### config.mk
export PLATFORM = ihp-sg13g2
export DESIGN_NAME = sbox5_preimage
export DESIGN_NICKNAME = d
export VERILOG_FILES = /design/src/rtl/sbox5_pkg.sv /design/src/rtl/sbox5.sv /design/src/rtl/sbox5_preimage.sv
export SDC_FILE = /design/constraint.sdc
export NUM_CORES = 1
export LEC_CHECK = 0
export BUFFER_PORTS_ARGS = -buffer_cell sg13g2_buf_4
export CELL_PAD_IN_SITES_DETAIL_PLACEMENT = 1
export CELL_PAD_IN_SITES_GLOBAL_PLACEMENT = 2
export CORE_UTILIZATION = 40
export DETAILED_ROUTE_END_ITERATION = 10
export GPL_TIMING_DRIVEN = 0
export MAX_ROUTING_LAYER = Metal4
export PLACE_DENSITY_LB_ADDON = 0.1
export SYNTH_ARGS = -nofsm -noshare
export SYNTH_HDL_FRONTEND = slang
export SYNTH_SLANG_ARGS = --single-unit
### constraint.sdc
create_clock -name wb_clk_i -period 2.4 [get_ports wb_clk_i]
set_clock_uncertainty 0.15 [all_clocks]
set_input_delay 0.48 -clock wb_clk_i [delete_from_list [all_inputs] [get_ports wb_clk_i]]
set_output_delay 0.48 -clock wb_clk_i [all_outputs]
set_load 0.01 [all_outputs]
### src/rtl/sbox5_pkg.sv
// sbox5_pkg
// Shared definitions for the DES S-box 5 inverse-lookup engine:
//   - engine state enumeration (IDLE / SEARCH / EMIT)
//   - S-box input/output widths and the number of preimages per output value
package sbox5_pkg;

    localparam int SBOX_IN_W         = 6;
    localparam int SBOX_OUT_W        = 4;
    localparam int MATCHES_PER_VALUE = 4;
    localparam int MATCH_CNT_W       = $clog2(MATCHES_PER_VALUE);

    typedef enum logic [1:0] {
        IDLE   = 2'd0,
        SEARCH = 2'd1,
        EMIT   = 2'd2
    } state_e;

endpackage

### src/rtl/sbox5.sv
// sbox5
// Combinational forward DES S-box 5.
// Ports:
//   sbox_in  [5:0] : S-box input; row = {bit5, bit0}, column = bits[4:1]
//   sbox_out [3:0] : S-box output
module sbox5
    import sbox5_pkg::*;
(
    input  logic [SBOX_IN_W-1:0]  sbox_in,
    output logic [SBOX_OUT_W-1:0] sbox_out
);

    // Each row packed as 16 nibbles, column 0 in the least significant nibble.
    localparam logic [3:0][63:0] SBOX5_ROWS = {
        64'h354A_90F6_D2E1_7C8B,   // row 3
        64'hE036_5C9F_87DA_B124,   // row 2
        64'h6893_AF05_1D74_C2BE,   // row 1
        64'h9E0D_F358_6BA7_14C2    // row 0
    };

    logic [1:0]            row;
    logic [3:0]            col;
    logic [SBOX_OUT_W-1:0] row_out [4];

    assign row = {sbox_in[5], sbox_in[0]};
    assign col = sbox_in[4:1];

    // Look up the column in every row in parallel, then pick the row.
    generate
        for (genvar gi = 0; gi < 4; gi++) begin : g_row
            assign row_out[gi] = SBOX5_ROWS[gi][{col, 2'b00} +: 4];
        end
    endgenerate

    assign sbox_out = row_out[row];

endmodule

### src/rtl/sbox5_preimage.sv
// sbox5_preimage
// Sequential inverse lookup for DES S-box 5. A request carries a 4-bit output
// value; the engine walks all 6-bit inputs in ascending order through the
// forward S-box and streams each input that maps to the value. Every value has
// exactly four preimages, and the scan stops as soon as the fourth is emitted.
// Ports:
//   wb_clk_i / wb_rst_i      : clock, asynchronous active-high reset
//   req_valid/req_ready      : request handshake, req_ready high only when idle
//   req_value [3:0]          : value to invert, sampled on accept
//   out_valid/out_ready      : preimage stream handshake
//   out_data  [5:0]          : preimage (S-box input encoding)
//   out_last                 : marks the final preimage of the request
module sbox5_preimage
    import sbox5_pkg::*;
(
    input  logic                  wb_clk_i,
    input  logic                  wb_rst_i,
    input  logic                  req_valid,
    output logic                  req_ready,
    input  logic [SBOX_OUT_W-1:0] req_value,
    output logic                  out_valid,
    input  logic                  out_ready,
    output logic [SBOX_IN_W-1:0]  out_data,
    output logic                  out_last
);

    localparam logic [SBOX_IN_W-1:0]   INDEX_MAX  = '1;
    localparam logic [MATCH_CNT_W-1:0] LAST_MATCH = MATCH_CNT_W'(MATCHES_PER_VALUE - 1);

    state_e                  state_q,     state_d;
    logic [SBOX_IN_W-1:0]    index_q,     index_d;
    logic [MATCH_CNT_W-1:0]  match_cnt_q, match_cnt_d;
    logic [SBOX_OUT_W-1:0]   value_q,     value_d;
    logic [SBOX_IN_W-1:0]    out_data_q,  out_data_d;
    logic                    out_last_q,  out_last_d;

    logic [SBOX_OUT_W-1:0]   sbox_out;

    sbox5 u_sbox5 (
        .sbox_in  (index_q),
        .sbox_out (sbox_out)
    );

    always_ff @(posedge wb_clk_i or posedge wb_rst_i) begin
        if (wb_rst_i) begin
            state_q     <= IDLE;
            index_q     <= '0;
            match_cnt_q <= '0;
            value_q     <= '0;
            out_data_q  <= '0;
            out_last_q  <= 1'b0;
        end else begin
            state_q     <= state_d;
            index_q     <= index_d;
            match_cnt_q <= match_cnt_d;
            value_q     <= value_d;
            out_data_q  <= out_data_d;
            out_last_q  <= out_last_d;
        end
    end

    always_comb begin
        state_d     = state_q;
        index_d     = index_q;
        match_cnt_d = match_cnt_q;
        value_d     = value_q;
        out_data_d  = out_data_q;
        out_last_d  = out_last_q;

        unique case (state_q)
            IDLE: begin
                if (req_valid) begin
                    value_d     = req_value;
                    index_d     = '0;
                    match_cnt_d = '0;
                    state_d     = SEARCH;
                end
            end
            SEARCH: begin
                if (sbox_out == value_q) begin
                    out_data_d = index_q;
                    // Index 63 as a last-marker only matters with a faulty table;
                    // it keeps the index from wrapping inside one request.
                    out_last_d = (match_cnt_q == LAST_MATCH) || (index_q == INDEX_MAX);
                    index_d    = index_q + 1'b1;
                    state_d    = EMIT;
                end else if (index_q == INDEX_MAX) begin
                    state_d = IDLE;
                end else begin
                    index_d = index_q + 1'b1;
                end
            end
            EMIT: begin
                if (out_ready) begin
                    match_cnt_d = match_cnt_q + 1'b1;
                    state_d     = out_last_q ? IDLE : SEARCH;
                end
            end
            default: begin
                state_d = IDLE;
            end
        endcase
    end

    // Ready is masked by reset so it reads low while reset is held.
    assign req_ready = (state_q == IDLE) && !wb_rst_i;
    assign out_valid = (state_q == EMIT);
    assign out_data  = out_data_q;
    assign out_last  = out_last_q;

endmodule
==> results of run 1 <==
[final cells by class]
| type | count | share of cell area, % |
|---|---|---|
| repair buffers | 31 | 10.2 |
| clock buffers | 5 | 2.13 |
| multi-input cells | 164 | 48.9 |
| flip-flops and latches | 21 | 30.1 |
| plain buffers | 16 | 6.27 |
| inverters | 11 | 1.91 |
| clock inverters | 3 | 0.478 |
[state kept, by name, summed over array words and instances (netlist names)]
name and cells:
index_q 6, out_data 6, value_q 4, match_cnt_q 2, state_q 2, out_last 1
[power by group through the flow]
stage	Combinational, W	Clock [W]	Sequential [W]
after detailed placement	0.00100	0	0.000726
after global placement	0.000944	0	0.000720
after CTS	0.00101	0.000165	0.000720
after global routing	0.00112	0.000182	0.000732
final	0.00102	0.000160	0.000719
after floorplan	0.000704	0	0.000715
[cells by family (layout without fill, tap and decap cells)]
family          count (synthesis)  in the layout  synth area share (%)
compound gates                 61             61                  21.0
xor+xnor                        4              4                  1.95
buf+inv                        27             66                  9.39
flops                          21             21                  34.6
mux                            13             13                  7.92
simple gates                   86             86                  25.2
[per-layer routing]
layer   GRT usage (%)  vias up  wire length (µm)
Metal5              -        -                 0
Metal4          0.291        0               493
Metal3           10.1       70              2860
Metal2           20.1      828              3900
Metal1              -      841                 -
[cells in the final DEF (no fill, tap or decap), drive strengths merged, types with 3 or more instances in the layout]
master and count:
a21oi 11, and2 3, or2 3, mux2 13, o21ai 28, nor3 6
dfrbpq 21, buf 52, a22oi 9, nand3 17, nand2b 9, a221oi 5
inv 14, a21o 8, nor2 15, nand2 17, nor2b 9
[metrics by stage]
stage	cells	hold WS (ns)	setup WS [ns]	area (µm²)	power, W
finish	251	0.173	0.192	3410	0.00190
global route	251	0.193	0.00499	3410	0.00204
CTS	251	0.180	0.0612	3410	0.00190
detailed placement	243	0.165	0.000164	3320	0.00173
global placement	228	0.163	0.534	3210	0.00166
floorplan	212	0.149	0.788	2980	0.00142
[worst paths after layout]
| check | from | end | slack (ns) | depth (start not counted) |
|---|---|---|---|---|
| worst max-delay path | index_q[0] | out_last | 0.19 | 11 |
| worst min-delay path | out_data[2] | out_data[2] | 0.17 | 1 |
| worst max register to register | index_q[0] | out_last | 0.19 | 11 |
| worst min register to register | out_data[2] | out_data[2] | 0.17 | 1 |
| max in group asynchronous | wb_rst_i | out_last | 1.24 | 4 |
| min in group asynchronous | wb_rst_i | value_q[3] | 0.58 | 3 |
[timing repair]
| item | 4_1_cts | 5_1_grt |
|---|---|---|
| pin swaps | 0 | 1 |
| gates resized for setup | 1 | 2 |
| endpoints found under the setup margin | 7 | 15 |
[worst register-to-register path, stage by stage (launching register included)]
cell and delay (ns):
dfrbpq_1 0.20, buf_4 0.11, buf_1 0.19, buf_2 0.14, buf_1 0.21, nor2_1 0.08, or4_1 0.25, a21o_1 0.13
a221oi_1 0.21, nand3_1 0.14, buf_4 0.14, mux2_1 0.14
==> implementation parameters, run 1 <==
Parameter                              Value

Routing
  Total via count in the routed design    1,739
  Router iterations before antenna repair    4
  Antenna Nets Post-Route    0
  Routed WL per cell    approximately 29 µm
  Vias per cell    6.93
  DR DRC count    0
  Starting DRC count in detailed routing    87
  Final wirelength    just over 7000 µm

Synthesis
  Cells taking the most area after synthesis    dfrbpq_1 (35%), o21ai_1 (8.5%), mux2_1 (7.9%)
  Synth top cells by count    o21ai_1 (28), dfrbpq_1 (21), nand2_1 (17), nand3_1 (17), nor2_1 (15)
  Prevailing post-synth register cell    dfrbpq_1
  Area leader, netlist    dfrbpq_1
  Post-synthesis instance area    2980 µm²
  Top-area cell type share of the netlist area    34.6%
  Library cells used by synthesis    29
  Synthesis-stage register bit count    21
  Avg Synthesized Cell Area    roughly 14 µm²
  Post-synthesis sequential area ratio    34.6%
  Syn nets    220
  Gate count of the mapped netlist    212
  Count leader, synth    o21ai_1
  Number of warnings reported in the yosys synthesis log    1

Timing
  Tmin final    2.21 ns
  Maximum clock frequency    453 MHz
  Number of max-fanout violations in the final report    0
  RSZ-0062 raised after global routing    no
  Worst Max-Slew Pin Slew    0.295 ns
  Count of final setup violators    0
  Hold Violations, Final    0
  Aggregate negative setup slack    0 ns
  Max-Slew Margin vs Limit    just under 90%
  Slew Viols, Final    0
  Fraction of the cycle the final worst path needs    92.0%

Floorplan
  Die ar.    14,700 µm²
  Std-Cell Rows    22
  Initial Util    between 40% and 50%
  Top-level port count    17
  Chip Height    121 µm
  Number of tap cells inserted    0
  Core area    7150 µm²
  Die extent in x    121 µm

Global route
  First-pass GRT wire length    ~12,000 µm
  Vias in the first global route    1,797
  Initial antenna violation count    0
  GRT Overall Usage    10.2%
  GRT overflow    0
  Pin count of the biggest net entering global routing    9

Setup path
  CP max-delay cell    or4_1
  Class of the most critical setup path    register to register
  Critical path fanouts, max    8
  Combined buffer and inverter count along the critical path    5
  Critical path launch point type    register
  Largest stage delay on the critical path    between 0.2 and 0.3 ns
  Endpoint required time on the critical path    2.32 ns
  Crit path cell chain    buf_4 -> buf_1 -> buf_2 -> buf_1 -> nor2_1 -> or4_1 -> a21o_1 -> a221oi_1 -> nand3_1 -> buf_4 -> mux2_1
  Signal arrival time at the worst endpoint    2.13 ns
  Type of destination of the critical path    register
  Cell type group with the largest total delay on the critical path    buffers and inverters

Clocking
  CTS tree    done
  Clock net sink count    21
  CTS clock-pin slew for the worst setup and hold paths    0.04 ns
  Clock tree buffer depth    2
  Buffer type at the clock tree root    buf_4
  Latest clock arrival within the worst-skew pair    0.19 ns
  Cts bufs inserted    5
  Post-CTS setup buffer count    0
  CTS H-Tree Depth    2
  Hold_buf cts    0

Final layout
  Final Net Count    258
  FF/Latch Area    1030 µm²
  Filler instances    516
  Area used by multi-input combinational logic    1670 µm²
  End-of-flow core utilization    47.8%
  Layout cell share with drive strength beyond 1    17.5%
  Area added between synthesis and finish    14.6%
  Number of diodes    0

Status
  Result of the run    completed

Min path
  Hold crit path type    register to register

Pwr
  Clock group share of total power    8.5%
  P_leak    228 nW
  Worst voltage drop across the vdd grid    4.50 mV
  Part of the power in registers    37.9%
  Switching part of the total    37.3%
  Power dissipated by switching net loads    between 0.0007 and 0.0008 W
  Internal power    0.00119 W
  Share of power burned in combinational logic    53.6%
  Power density over cell area    roughly 560 nW/µm²

Place
  Final weighted congestion of routability-driven global placement    0.592
  Quantity of I/O buffers inserted on ports    16
  HPWL reported at the end of detailed placement    5790 µm

Job
  Max-cap violations    0
Note: power is estimated with default switching activity, not from simulation.
==> run 2, diff against run 1 <==
--- a/config.mk
+++ b/config.mk
@@ -5,6 +5,7 @@
 export SDC_FILE = /design/constraint.sdc
 export NUM_CORES = 1
 export LEC_CHECK = 0
+export ABC_AREA = 1
 export BUFFER_PORTS_ARGS = -buffer_cell sg13g2_buf_4
 export CELL_PAD_IN_SITES_DETAIL_PLACEMENT = 1
 export CELL_PAD_IN_SITES_GLOBAL_PLACEMENT = 2
@@ -16,3 +17,4 @@
 export SYNTH_ARGS = -nofsm -noshare
 export SYNTH_HDL_FRONTEND = slang
 export SYNTH_SLANG_ARGS = --single-unit
+export TNS_END_PERCENT = 10
==> implementation parameters, run 2 <==
Parameter                              Value

Global route
  Vias in the first global route    1,670 (-7.1%)
  Pin count of the biggest net entering global routing    9 (unchanged)
  GRT Overall Usage    8.82% (-1.3 points)
  Initial antenna violation count    0 (unchanged)
  First-pass GRT wire length    10,200 µm (-15%)
  GRT overflow    0 (unchanged)

Setup path
  Instance count on the critical path    16 (+5)
  Combined buffer and inverter count along the critical path    4 (-1)
  Crit path cell chain    buf_8 -> buf_2 -> nor2_2 -> nor2_1 -> nand2_2 -> nand3_1 -> nand2_1 -> nand2_1 -> nand2_1 -> xnor2_1 -> nand2_1 -> nor2_2 -> nand2_2 -> buf_4 -> buf_1 -> o21ai_1
  CP max-delay cell    dfrbpq_1
  Cell mode on critical path    nand2_1
  R2R depth    16 (+5)
  Class of the most critical setup path    register to register
  Cell type group with the largest total delay on the critical path    simple AND/OR/NAND/NOR gates
  Worst setup path start    index_q[3]
  Endpoint required time on the critical path    2.31 ns (about the same)
  Destination of the worst register-to-register timing path    out_data[0]
  Largest stage delay on the critical path    0.25 ns (about the same)
  Critical path launch point type    register
  Type of destination of the critical path    register
  Flop-to-flop setup slack    0.27 ns (+0.07 ns)
  Endpoint of the most critical setup path    out_data[0]
  Beginning of the worst register-to-register path    index_q[3]
  Critical path fanouts, max    8 (unchanged)
  Signal arrival time at the worst endpoint    2.04 ns (-0.09 ns)

Timing
  Worst hold margin    0.143 ns (-0.0301 ns)
  Worst Max-Slew Pin Slew    0.426 ns (+0.131 ns)
  Max-Slew Margin vs Limit    83.0% (-5.2 points)
  Fraction of the cycle the final worst path needs    88.9% (-3.1 points)
  Count of final setup violators    0 (unchanged)
  Slew Viols, Final    0 (unchanged)
  Maximum clock frequency    469 MHz (+3.5%)
  Tmin final    2.13 ns (-0.0745 ns)
  RSZ-0062 raised after global routing    no
  Number of max-fanout violations in the final report    0 (unchanged)
  Hold Violations, Final    0 (unchanged)
  Aggregate negative setup slack    0 ns (unchanged)

Final layout
  Final Instance Count excl. Fillers    261 (+4.0%)
  Layout cell share with drive strength beyond 1    19.5% (+2.0 points)
  Final Net Count    268 (+3.9%)
  Filler instances    509 (-1.4%)
  Area used by multi-input combinational logic    1530 µm² (-8.5%)
  Most common cell after layout, fill and taps aside    nand2_1
  Number of diodes    0 (unchanged)
  Area added between synthesis and finish    14.5%
  Most frequent cells in the layout    nand2_1 (71), buf_4 (24), dfrbpq_1 (21)
  FF/Latch Area    1030 µm² (unchanged)
  End-of-flow core utilization    48.9% (+1.1 points)

Synthesis
  Prevailing post-synth register cell    dfrbpq_1
  Synthesis-stage register bit count    21 (unchanged)
  Area leader, netlist    dfrbpq_1
  Top-area cell type share of the netlist area    36.1% (+1.6 points)
  Gate count of the mapped netlist    225 (+6.1%)
  Avg Synthesized Cell Area    12.7 µm² (-9.9%)
  Library cells used by synthesis    23 (-21%)
  Number of warnings reported in the yosys synthesis log    1 (unchanged)
  Count leader, synth    nand2_1
  Cells taking the most area after synthesis    dfrbpq_1 (36%), nand2_1 (18%), o21ai_1 (6.1%)
  Syn nets    233 (+5.9%)
  Post-synthesis instance area    2850 µm² (-4.4%)
  Synth top cells by count    nand2_1 (71), dfrbpq_1 (21), o21ai_1 (19), nor2_1 (18)
  Post-synthesis sequential area ratio    36.1% (+1.6 points)

Clocking
  CTS tree    done
  Clock tree buffer depth    2 (unchanged)
  CTS clock-pin slew for the worst setup and hold paths    0.04 ns (about the same)
  Cts bufs inserted    5 (unchanged)
  Buffer type at the clock tree root    buf_4
  Hold_buf cts    0 (unchanged)
  Latest clock arrival within the worst-skew pair    0.19 ns (about the same)
  Clock net sink count    21 (unchanged)
  CTS H-Tree Depth    2 (unchanged)

Job
  Max-cap violations    0 (unchanged)

Routing
  Vias per cell    5.97 (-14%)
  Router iterations before antenna repair    4 (unchanged)
  Antenna Nets Post-Route    0 (unchanged)
  Total via count in the routed design    1,557 (-10%)
  Routed WL per cell    23.4 µm (-19%)
  Starting DRC count in detailed routing    70 (-20%)
  Final wirelength    6100 µm (-16%)
  DR DRC count    0 (unchanged)

Floorplan
  Die extent in x    119 µm (-1.6%)
  Core area    6670 µm² (-6.7%)
  Top-level port count    17 (unchanged)
  Initial Util    42.7% (+1.0 points)
  Number of tap cells inserted    0 (unchanged)
  Chip Height    119 µm (-1.6%)
  Std-Cell Rows    21 (-4.5%)
  Die ar.    14,200 µm² (-3.1%)

Min path
  Hold crit path type    register to register

Place
  Post-Place Cells    253 (+4.1%)
  Quantity of I/O buffers inserted on ports    16 (unchanged)
  Final weighted congestion of routability-driven global placement    0.604 (+2.1%)
  HPWL reported at the end of detailed placement    4940 µm (-15%)

Pwr
  P_leak    204 nW (-11%)
  Power density over cell area    651 nW/µm² (+17%)
  Worst voltage drop across the vdd grid    4.02 mV (-11%)
  Total power after layout    0.00212 W (+12%)

Status
  Result of the run    completed
run 2: cells by family after synthesis:
kind of cell | Yosys count | synth area share (%)
buffers and inverters | 28 | 10.2
AO/OA/AOI/OAI | 38 | 12.4
flip-flops | 21 | 36.1
AND/OR/NAND/NOR | 130 | 36.9
multiplexers | 2 | 1.27
XOR/XNOR | 6 | 3.06
run 2: layer usage:
layer	global-route usage (%)	wire length, µm
Metal2	16.7	3430
Metal3	9.53	2590
Metal4	0	82
Metal5	-	0
run 2: final cells by class:
| class | instances | share of cell area, % |
|---|---|---|
| multi-input combinational | 176 | 46.9 |
| clock buffer | 5 | 2.23 |
| inverter | 20 | 4.18 |
| buffer | 8 | 4.73 |
| timing repair buffer | 28 | 9.91 |
| sequential | 21 | 31.6 |
| clock inverter | 3 | 0.501 |
run 2: worst min-delay path: cells and delay by family, from the launching register on:
kind | cells | cell delay (ns)
AO/OA/AOI/OAI | 1 | 0.04
flip-flops | 1 | 0.18
AND/OR/NAND/NOR | 1 | 0.04
run 2: how the worst min path moves through the flow:
stage / endpoint / startpoint / cells past startpoint / slack (ns)
CTS: out_data[2] / out_data[2] / 2 / 0.15
global route: out_data[2] / out_data[2] / 2 / 0.17
floorplan: match_cnt_q[1] / match_cnt_q[1] / 2 / 0.13
global placement: out_data[2] / out_data[2] / 2 / 0.13
finish: out_data[3] / out_data[3] / 2 / 0.14
detailed placement: out_data[3] / out_data[3] / 2 / 0.13
run 2: repair_timing:
| action | 4_1_cts | 5_1_grt |
|---|---|---|
| resized for setup | 0 | 2 |
| setup buffers | 0 | 0 |
| setup endpoints to repair | 0 | 5 |
run 2: stage by stage:
step	instance area [µm²]	worst slack, ns
2_1_floorplan	2850	0.883
3_3_place_gp	3080	0.638
3_5_place_dp	3170	0.166
4_1_cts	3260	0.149
5_1_grt	3260	0.0756
6_report	3260	0.266
run 2: where the power goes:
group	switching, W	total (W)	internal (W)
sequential	0.0000614	0.000743	0.000681
combinational	0.000726	0.00121	0.000488
clock	0.0000834	0.000164	0.0000805
==> run 3, diff against run 2 <==
--- a/config.mk
+++ b/config.mk
@@ -10,6 +10,7 @@
 export CELL_PAD_IN_SITES_DETAIL_PLACEMENT = 1
 export CELL_PAD_IN_SITES_GLOBAL_PLACEMENT = 2
 export CORE_UTILIZATION = 40
+export CTS_BUF_LIST = sg13g2_buf_8
 export DETAILED_ROUTE_END_ITERATION = 10
 export GPL_TIMING_DRIVEN = 0
 export MAX_ROUTING_LAYER = Metal4
==> implementation parameters, run 3 (synthesis gave the netlist of run 2 again) <==
Parameter                              Value

Status
  Result of the run    completed

Final layout
  Most common cell after layout, fill and taps aside    nand2_1
  Filler instances    504 (-0.98%)
  Layout cell share with drive strength beyond 1    19.5% (unchanged)
  Area used by multi-input combinational logic    1530 µm² (unchanged)
  Final Net Count    268 (unchanged)
  Most frequent cells in the layout    nand2_1 (71), dfrbpq_1 (21), inv_1 (20)
  FF/Latch Area    1030 µm² (unchanged)
  Number of diodes    0 (unchanged)
  Area added between synthesis and finish    16.1%
  End-of-flow core utilization    49.6% (+0.68 points)

Global route
  GRT Overall Usage    8.82% (unchanged)
  Vias in the first global route    1,676 (+0.36%)
  GRT overflow    0 (unchanged)
  Pin count of the biggest net entering global routing    9 (unchanged)
  First-pass GRT wire length    10,100 µm (about the same)
  Initial antenna violation count    0 (unchanged)

Clocking
  Buffer type at the clock tree root    buf_8
  Clock net sink count    21 (unchanged)
  Cts bufs inserted    5 (unchanged)
  CTS clock-pin slew for the worst setup and hold paths    0.03 ns (about the same)
  CTS tree    done
  Hold_buf cts    0 (unchanged)
  Latest clock arrival within the worst-skew pair    0.14 ns (-0.05 ns)
  Clock tree buffer depth    2 (unchanged)
  CTS H-Tree Depth    2 (unchanged)

Timing
  Fraction of the cycle the final worst path needs    88.4% (-0.52 points)
  Slew Viols, Final    0 (unchanged)
  Maximum clock frequency    471 MHz (+0.59%)
  Aggregate negative setup slack    0 ns (unchanged)
  Setup ws final    0.279 ns (+0.0125 ns)
  Number of max-fanout violations in the final report    0 (unchanged)
  Worst Max-Slew Pin Slew    0.426 ns (+0.00000238 ns)
  Hold Violations, Final    0 (unchanged)
  Count of final setup violators    0 (unchanged)
  Tmin final    2.12 ns (-0.0125 ns)
  RSZ-0062 raised after global routing    no
  Max-Slew Margin vs Limit    83.0% (unchanged)

Min path
  Hold crit path type    register to register
  Launch instance of the worst min-delay path    out_data[3]

Setup path
  Beginning of the worst register-to-register path    index_q[3]
  Critical path launch point type    register
  Class of the most critical setup path    register to register
  Worst setup path start    index_q[3]
  Endpoint required time on the critical path    2.26 ns (-0.05 ns)
  Signal arrival time at the worst endpoint    1.98 ns (-0.06 ns)
  Type of destination of the critical path    register
  Critical path fanouts, max    8 (unchanged)

Place
  HPWL reported at the end of detailed placement    4940 µm (unchanged)
  Placement-stage worst setup slack    0.166 ns (unchanged)
  Final weighted congestion of routability-driven global placement    0.604 (unchanged)
  Quantity of I/O buffers inserted on ports    16 (unchanged)

Routing
  Final wirelength    6110 µm (+0.25%)
  Total via count in the routed design    1,556 (-0.064%)
  Router iterations before antenna repair    4 (unchanged)
  Starting DRC count in detailed routing    73 (+4.3%)
  Vias per cell    5.96 (about the same)
  DR DRC count    0 (unchanged)
  Antenna Nets Post-Route    0 (unchanged)
  Routed WL per cell    23.4 µm (+0.25%)

Floorplan
  Top-level port count    17 (unchanged)
  Die extent in x    119 µm (unchanged)
  Number of tap cells inserted    0 (unchanged)
  Die ar.    14,200 µm² (unchanged)
  Initial Util    42.7% (unchanged)
  Std-Cell Rows    21 (unchanged)
  Core area    6670 µm² (unchanged)
  Chip Height    119 µm (unchanged)

Pwr
  P_leak    203 nW (-0.29%)
  Power density over cell area    670 nW/µm² (+2.9%)
  Worst voltage drop across the vdd grid    4.01 mV (-0.34%)

Job
  Max-cap violations    0 (unchanged)
==> run 3: stage by stage <==
step	instances	hold WS, ns	area, µm²	power [W]
2_1_floorplan	225	0.134	2850	0.00162
3_3_place_gp	241	0.133	3080	0.00188
3_5_place_dp	253	0.134	3170	0.00196
4_1_cts	261	0.144	3300	0.00222
5_1_grt	261	0.161	3300	0.00239
6_report	261	0.139	3300	0.00221
==> run 3: metal layers <==
layer / up-vias / global-route usage [%] / wire (µm)
Metal3: 14 / 9.61 / 2580
Metal4: 0 / 0 / 69
Metal5: - / - / 0
Metal2: 725 / 16.6 / 3470
Metal1: 817 / - / -
==> run 3: path summary, 6_finish.rpt <==
check	end	slack (ns)	depth (start not counted)
min reg2reg	out_data[3]	0.14	2
max	out_data[0]	0.28	16
min	out_data[3]	0.14	2
min in group asynchronous	out_data[4]	0.53	3
max in group asynchronous	match_cnt_q[0]	1.26	4
max reg2reg	out_data[0]	0.28	16
==> run 3: cell type report <==
class                           instances  share of cell area, %
Timing Repair Buffer                   28                   9.77
Clock buffer                            5                   3.57
Inverter                               20                   4.12
Clock inverter                          3                  0.494
Sequential cell                        21                   31.1
Multi-Input combinational cell        176                   46.2
Buffer                                  8                   4.67
==> run 3: power breakdown <==
part / internal, W / switching, W
sequential: 0.000683 / 0.0000618
clock: 0.000157 / 0.0000945
combinational: 0.000488 / 0.000728
total: 0.00133 / 0.000884
==> run 3: worst max-delay path: stages, from the launching register on <==
cell and delay [ns]:
dfrbpq_1 0.25, buf_8 0.11, buf_2 0.13, nor2_2 0.08
nor2_1 0.12, nand2_2 0.09, nand3_1 0.05, nand2_1 0.07
nand2_1 0.04, nand2_1 0.12, xnor2_1 0.11, nand2_1 0.09
nor2_2 0.10, nand2_2 0.10, buf_4 0.11, buf_1 0.13
o21ai_1 0.12
==> run 3: what timing repair did <==
| item | CTS | global route |
|---|---|---|
| setup buffers | 0 | 0 |
| endpoints found under the setup margin | 0 | 4 |
| gates resized for setup | 0 | 2 |
